[config.mk]
export PLATFORM = ihp-sg13g2
export DESIGN_NAME = ones_expander_flat
export DESIGN_NICKNAME = d
export VERILOG_FILES = /design/src/rtl/ones_expander_if.sv /design/src/rtl/ones_expander.sv /design/src/flat_wrapper.sv
export SDC_FILE = /design/constraint.sdc
export NUM_CORES = 1
export LEC_CHECK = 0
export ABC_AREA = 1
export BUFFER_PORTS_ARGS = -buffer_cell sg13g2_buf_4
export CAP_MARGIN = 10
export CORE_UTILIZATION = 35
export CTS_BUF_LIST = sg13g2_buf_4 sg13g2_buf_8
export CTS_CLUSTER_SIZE = 6
export DETAILED_ROUTE_END_ITERATION = 12
export PLACE_DENSITY = 0.62
export SETUP_SLACK_MARGIN = 0.5
export SLEW_MARGIN = 20
export SYNTH_ARGS = -nofsm -noshare
export SYNTH_HDL_FRONTEND = slang
export SYNTH_SLANG_ARGS = --single-unit
[constraint.sdc]
create_clock -name clk -period 1.8 [get_ports clk]
set_input_delay 0.27 -clock clk [delete_from_list [all_inputs] [get_ports clk]]
set_output_delay 0.27 -clock clk [all_outputs]
set_load 0.02 [all_outputs]
[src/rtl/ones_expander_if.sv]
// ones_expander_if: count-in / word-out valid-ready bus for ones_expander.
interface ones_expander_if;
  logic        in_valid;
  logic        in_ready;
  logic [5:0]  count;
  logic        out_valid;
  logic        out_ready;
  logic [62:0] W;
  logic        busy;
  modport master (output in_valid, count, out_ready, input in_ready, out_valid, W, busy);
  modport slave  (input in_valid, count, out_ready, output in_ready, out_valid, W, busy);
endinterface

[src/rtl/ones_expander.sv]
// ones_expander: builds a 63-bit thermometer word with N ones, one bit per clock.
// Optional serial tap of the inserted bits via ONES_EXPANDER_SERIAL_EN.
module ones_expander (
  input  logic clk,
  input  logic rst,
`ifdef ONES_EXPANDER_SERIAL_EN
  output logic sout,
  output logic sout_valid,
`endif
  ones_expander_if.slave bus
);
  typedef enum logic [1:0] {IDLE, FILL, DONE} state_t;
  state_t      state_q, state_d;
  logic [62:0] shreg_q, shreg_d;
  logic [5:0]  remain_q, remain_d;
  logic [5:0]  step_q, step_d;
  logic        b;
  assign b = remain_q != 6'd0;
  always_comb begin
    state_d  = state_q;
    shreg_d  = shreg_q;
    remain_d = remain_q;
    step_d   = step_q;
    unique case (state_q)
      IDLE: if (bus.in_valid) begin
        remain_d = bus.count;
        step_d   = 6'd0;
        shreg_d  = 63'd0;
        state_d  = FILL;
      end
      FILL: begin
        // always 63 shifts, so the first inserted bit lands at bit 0
        shreg_d  = {b, shreg_q[62:1]};
        remain_d = remain_q - {5'd0, b};
        step_d   = step_q + 6'd1;
        state_d  = step_q == 6'd62 ? DONE : FILL;
      end
      DONE: state_d = bus.out_ready ? IDLE : DONE;
      default: state_d = IDLE;
    endcase
  end
  always_ff @(posedge clk or posedge rst) begin
    if (rst) begin
      state_q  <= IDLE;
      shreg_q  <= 63'd0;
      remain_q <= 6'd0;
      step_q   <= 6'd0;
    end else begin
      state_q  <= state_d;
      shreg_q  <= shreg_d;
      remain_q <= remain_d;
      step_q   <= step_d;
    end
  end
  assign bus.in_ready  = state_q == IDLE;
  assign bus.out_valid = state_q == DONE;
  assign bus.busy      = state_q != IDLE;
  assign bus.W         = shreg_q;
`ifdef ONES_EXPANDER_SERIAL_EN
  logic sout_q, sout_d, sout_valid_q, sout_valid_d;
  always_comb begin
    sout_d       = (state_q == FILL) & b;
    sout_valid_d = state_q == FILL;
  end
  always_ff @(posedge clk or posedge rst) begin
    if (rst) begin
      sout_q       <= 1'b0;
      sout_valid_q <= 1'b0;
    end else begin
      sout_q       <= sout_d;
      sout_valid_q <= sout_valid_d;
    end
  end
  assign sout       = sout_q;
  assign sout_valid = sout_valid_q;
`endif
endmodule

[src/flat_wrapper.sv]
// flat-port wrapper written by rule: the top's interface ports become plain ports
module ones_expander_flat 
  (clk, rst, bus_in_valid, bus_count, bus_out_ready, bus_in_ready, bus_out_valid, bus_W, bus_busy);
  ones_expander_if bus_i ();
  input  logic clk;
  input  logic rst;
  input wire logic [$bits(bus_i.in_valid)-1:0] bus_in_valid;
  input wire logic [$bits(bus_i.count)-1:0] bus_count;
  input wire logic [$bits(bus_i.out_ready)-1:0] bus_out_ready;
  output wire logic [$bits(bus_i.in_ready)-1:0] bus_in_ready;
  output wire logic [$bits(bus_i.out_valid)-1:0] bus_out_valid;
  output wire logic [$bits(bus_i.W)-1:0] bus_W;
  output wire logic [$bits(bus_i.busy)-1:0] bus_busy;
  assign bus_i.in_valid = bus_in_valid;
  assign bus_i.count = bus_count;
  assign bus_i.out_ready = bus_out_ready;
  assign bus_in_ready = bus_i.in_ready;
  assign bus_out_valid = bus_i.out_valid;
  assign bus_W = bus_i.W;
  assign bus_busy = bus_i.busy;
  ones_expander u_core (.clk(clk), .rst(rst), .bus(bus_i));
endmodule
======== Yosys cells after proc, flatten, opt, wreduce, memory -nomap -nowiden ========
Cells that the tools add are included.
storage, ports and cells
  output and inout bits ................... 66
  register bits ........................... 77
  input port bits ......................... 10
  logic and storage cells ................. 25
cells by class
  multiplexer cells ....................... 10
  equality and inequality tests ........... 4
  $add $sub $neg .......................... 2
  reductions and logical operators ........ 5
operator list
  cell                                           count
  case mux 63 bit (2 select lines)               1
  two-way mux 63 bit                             1
  case mux 6 bit (2 select lines)                2
  two-way mux 6 bit                              2
  adder 6 x 1 -> 6 bit, second input constant    1
  == test 6 bit, second input constant           1
  two-way mux 2 bit                              3
  case mux 2 bit (3 select lines)                1
  nonzero test 6 bit                             1
  subtractor 6 x 1 -> 6 bit                      1
  nonzero test 2 bit                             2
  == test 2 x 1 -> 1 bit, second input constant  1
  == test 2 bit, second input constant           1
  logical NOT 2 bit                              1
  inequality test 2 bit, second input constant   1
  AND reduction 2 bit                            1

======== Depth between registers and ports, before layout ========
  depth in word-level cells ............... 3
  gate-level depth with buffers ........... 8
  mapped depth without buffers ............ 7

======== Worst setup path before layout ========
No wires, ideal clock.
  path kind ............................... reg2reg
  start ................................... register u_core.state_q[0]
  end ..................................... register u_core.remain_q[1]
  setup time .............................. 0.117 ns
  buffers on the path ..................... 0
  data arrival time ....................... 0.849 ns
  slack ................................... 0.835 ns
  required time ........................... 1.683 ns
  stages on the path, launching flop included .. 8
  period minus slack after synthesis ...... 0.965 ns
  path through ............................ dfrbpq_1 > nor2_1 > inv_1 > nor2_1 > a21oi_1 > o21ai_1 > nand2_1 > nand2_1
on the way
  word-level cells in the longest chain between the ends .. 3
  elaborated cells between the ends (all ways) .. 6
  classes of those cells .................. 2 x eq/ne; 1 x mux; 3 x reduce/logical
RTL lines
  item                                                                          RTL line             text
  from (decl)                                                                   ones_expander.sv:13  state_t state_q, state_d;
  from (signal assigned)                                                        ones_expander.sv:49  state_q <= state_d;
  logical NOT 2 bit *                                                           --
  via bus_in_ready                                                              flat_wrapper.sv:10   output wire logic [$bits(bus_i.in_ready)-1:0] bus_in_ready;
  inequality test 2 bit (no source line) or nonzero test 2 bit (tied branches)  --
  AND reduction 2 bit (no source line)                                          --
  to (signal assigned)                                                          ones_expander.sv:51  remain_q <= remain_d;
  to (decl)                                                                     ones_expander.sv:15  logic [5:0] remain_q, remain_d;
Mark *: on every way through the listed nets, which the timed path passes. The rest lies on a longest branch.
A chain may end at the register's enable or synchronous reset.

======== Final worst setup path ========
  start ................................... register u_core.state_q[0]
  end ..................................... register u_core.shreg_q[29], in the netlist u_core.bus.W[29]
on the way
  word-level cells in the longest chain between the ends .. 3
  elaborated cells between the ends (all ways) .. 6
  classes of those cells .................. 2 x eq/ne; 1 x mux; 3 x reduce/logical
RTL lines
  item                                                                          RTL line             text
  == test 2 x 1 -> 1 bit or logical NOT 2 bit (tied branches)                   ones_expander.sv:24  unique case (state_q)
  nonzero test 2 bit (no source line) or inequality test 2 bit (tied branches)  --
  AND reduction 2 bit (no source line)                                          --
  to (signal assigned)                                                          ones_expander.sv:50  shreg_q <= shreg_d;
  to (decl)                                                                     ones_expander.sv:14  logic [62:0] shreg_q, shreg_d;
Several ways; a longest one is shown, not always the timed one.

==> impl_results.md <==
* Slew Viols, Final at 0
* I/O Pins at 76
* Synth Instances at 343
* Unique masters post-synth at 21
* Max Clock Skew at 0.00295 ns
* Status: finished, violations left
* CTS root buf: buf_4
* Grt total ovfl at 0
* Largest fanout on the critical path at 8
* Final setup violation count at 0
* Antenna diodes at 0
* Clk pin slew, worst setup/hold paths at 0.03 ns
* Synth Register Bits at 77
* Final Power at ~6.6 mW
* Htree depth at 4
* DRC viols at 0
* Leakage power at 619 nW
* Req. time, crit path at approximately 2 ns
* Critical Path AT at approximately 1.4 ns
* Switch Pwr at 1.80 mW
* Largest net degree at the start of global routing at 17
* Critical path class: reg -> reg
* Routed len/inst at around 24 um
* Max_slew headroom at about 90%
* Worst skew pair latency at approximately 0.33 ns
* Die Y-Extent at 166 um
* PD cells at about 880 nW/um2
* Min Tclk post-route at 1.19 ns
* CP Launch Type: register
* Setup TNS at 0 ns
* Core Region at roughly 17,000 um2
* DRT Pass-1 Iters at 4
* Internal power at between 4 and 5 mW
* Fraction of power consumed by sequential logic at 54.0%
* Nets at about 470
* Die X at between 150 and 200 um
* Share of layout cells above drive strength 1 at 21.8%
* Final Hold Fails at 0
* Seq/Total Area, Yosys at 63.1%
* Failing checks: fanout limit
* HP Start: bus_out_ready
* Starting utilization of the core area at ~36%
* Initial antenna violation count at 0
* Vias at around 2,600
* Unrepaired setup endpoints after global routing: false
* Routability Congestion at between 0.4 and 0.5
* Vias per inst at 5.53
* Row count at 34
* Achievable Freq at 840 MHz
* Cell area after synthesis at between 5000 and 6000 um2
* FILL cells at 1,025
* # clock sinks at 77
* Final period utilization at 66.2%
* Combinational share of power at between 20% and 30%
* Mean Syn Cell Area at 17.4 um2
* Maximum clock insertion buffer count at 2
* CP endpoint kind: register
* Max-fanout violation count at 1
* Number of global-route vias before repair at approximately 2,700
* HP Class: in -> reg
* Post-Route WL at ~11 mm
* Yosys warnings at 1
* Detail Placement HPWL at between 8 and 9 mm
* Max-cap violations at 0
* Final instance area at roughly 7500 um2
* Die ar. at around 27,000 um2
* Initial DRC count at 99
* CP Launch Point: u_core.state_q[0]$_DFFE_PP0P_
* Tightest Pin Transition at ~0.24 ns
* Tot GR Track Use at under 10%
* Area grow syn2layout at 25.8%
* Post-synth net total at 353
* Clock Power Share at about 17%
* Origin of the critical flop-to-flop path: u_core.state_q[0]$_DFFE_PP0P_
* Tap Count at 0
* Maximum VDD drop at about 6100 uV
* Net Sw Frac at 27.3%
* CTS buffer count at 17
* Placed Area at 7090 um2
* First-pass GRT wire length at 18.2 mm
* R2R Setup Slk at 0.61 ns
* CTS tree: built
* IO Port Bufs at 75
* DRT antenna net count at 0
[layer usage]
metal | global-route usage (%) | up-vias | share of wire [%] | routed length [um]
Metal5 | 0 | - | 0 | 0
Metal4 | 0 | 0 | 0.66 | 74
Metal3 | 9.49 | 19 | 46 | 5170
Metal2 | 14.5 | 1144 | 54 | 6050
Metal1 | - | 1399 | - | -
[cell type report]
type,instances,area [um2],area share [%]
Timing Repair Buffer,115,1390,18.4
Clock buffer,17,392,5.21
Multi-Input combinational cell,199,1650,22.0
Sequential cell,77,3770,50.1
Inverter,52,303,4.03
Clock inverter,3,16.3,0.217
[synth_stat cells]
cell / number / area (um2)
nor3_1: 2 / 18.1
dfrbpq_1: 77 / 3770
buf_8: 7 / 165
inv_4: 1 / 10.9
nand3_1: 11 / 99.8
a21o_1: 1 / 12.7
nand3b_1: 1 / 12.7
buf_4: 4 / 58.1
inv_1: 50 / 272
nand2b_1: 4 / 36.3
a21oi_2: 1 / 14.5
nor2b_1: 4 / 36.3
nor2_1: 8 / 58.1
o21ai_1: 73 / 662
inv_8: 1 / 18.1
nand2_1: 85 / 617
a21oi_1: 7 / 63.5
buf_1: 2 / 14.5
nor2_2: 1 / 10.9
a22oi_1: 1 / 10.8
buf_2: 2 / 18.1
[layout by cell type, fill, tap and decap left out, drive strengths merged]
| master | n |
|---|---|
| nand2b | 4 |
| nor3 | 2 |
| dfrbpq | 77 |
| buf | 132 |
| nand3b | 1 |
| nor2 | 9 |
| nand2 | 85 |
| inv | 55 |
| a21o | 1 |
| o21ai | 73 |
| nor2b | 4 |
| a22oi | 1 |
| nand3 | 11 |
| a21oi | 8 |
[what timing repair did]
item,4_1_cts,5_1_grt
setup buffers,0,3
hold buffers,0,0
gates resized for setup,0,1
endpoints found under the setup margin,0,26
[critical path, cell delays in order (launching register included)]
cell      delay (ns)
dfrbpq_1        0.24
inv_4           0.06
a21oi_2         0.21
buf_2           0.19
buf_2           0.16
buf_2           0.15
o21ai_1         0.07
[registers in the layout, indices dropped and copies added (netlist names)]
signal / cells
u_core.step_q: 6
u_core.bus.W: 63
u_core.remain_q: 6
u_core.state_q: 2
[metrics by stage]
stage	instances	worst slack [ns]	utilization (%)	hold WS [ns]
6_report	463	0.609	45.0	0.146
3_5_place_dp	440	0.508	42.4	0.297
5_1_grt	463	0.516	45.0	0.132
2_1_floorplan	343	0.653	-	0.279
4_1_cts	460	0.533	44.9	0.129
3_3_place_gp	440	0.548	42.4	0.287
[power by group through the flow]
stage | Clock [mW] | Combinational [mW] | Sequential, mW
2_1_floorplan | 0 | 0.842 | 3.79
3_3_place_gp | 0 | 1.92 | 3.58
3_5_place_dp | 0 | 1.95 | 3.58
4_1_cts | 1.13 | 1.96 | 3.56
5_1_grt | 1.21 | 2.15 | 3.62
6_report | 1.10 | 1.93 | 3.55
[worst paths after layout]
check                                                end  depth (start not counted)
min in group asynchronous   u_core.bus.W[21]$_DFFE_PP0P_                          2
max reg2reg                 u_core.bus.W[29]$_DFFE_PP0P_                          6
max                         u_core.bus.W[29]$_DFFE_PP0P_                          6
min                        u_core.state_q[1]$_DFFE_PP0P_                          3
min reg2reg                  u_core.bus.W[0]$_DFFE_PP0P_                          2
max in group asynchronous   u_core.bus.W[45]$_DFFE_PP0P_                          4
[cells by family (layout without fill, tap and decap cells)]
logic type             count (synthesis)  in the layout  share of synthesized area (%)
AND/OR/NAND/NOR                      116            116                           14.9
AO/OA/AOI/OAI                         83             83                           12.8
buffers and inverters                 67            187                           9.31
flip-flops                            77             77                           63.1
Note: power is estimated with default switching activity, not from simulation.
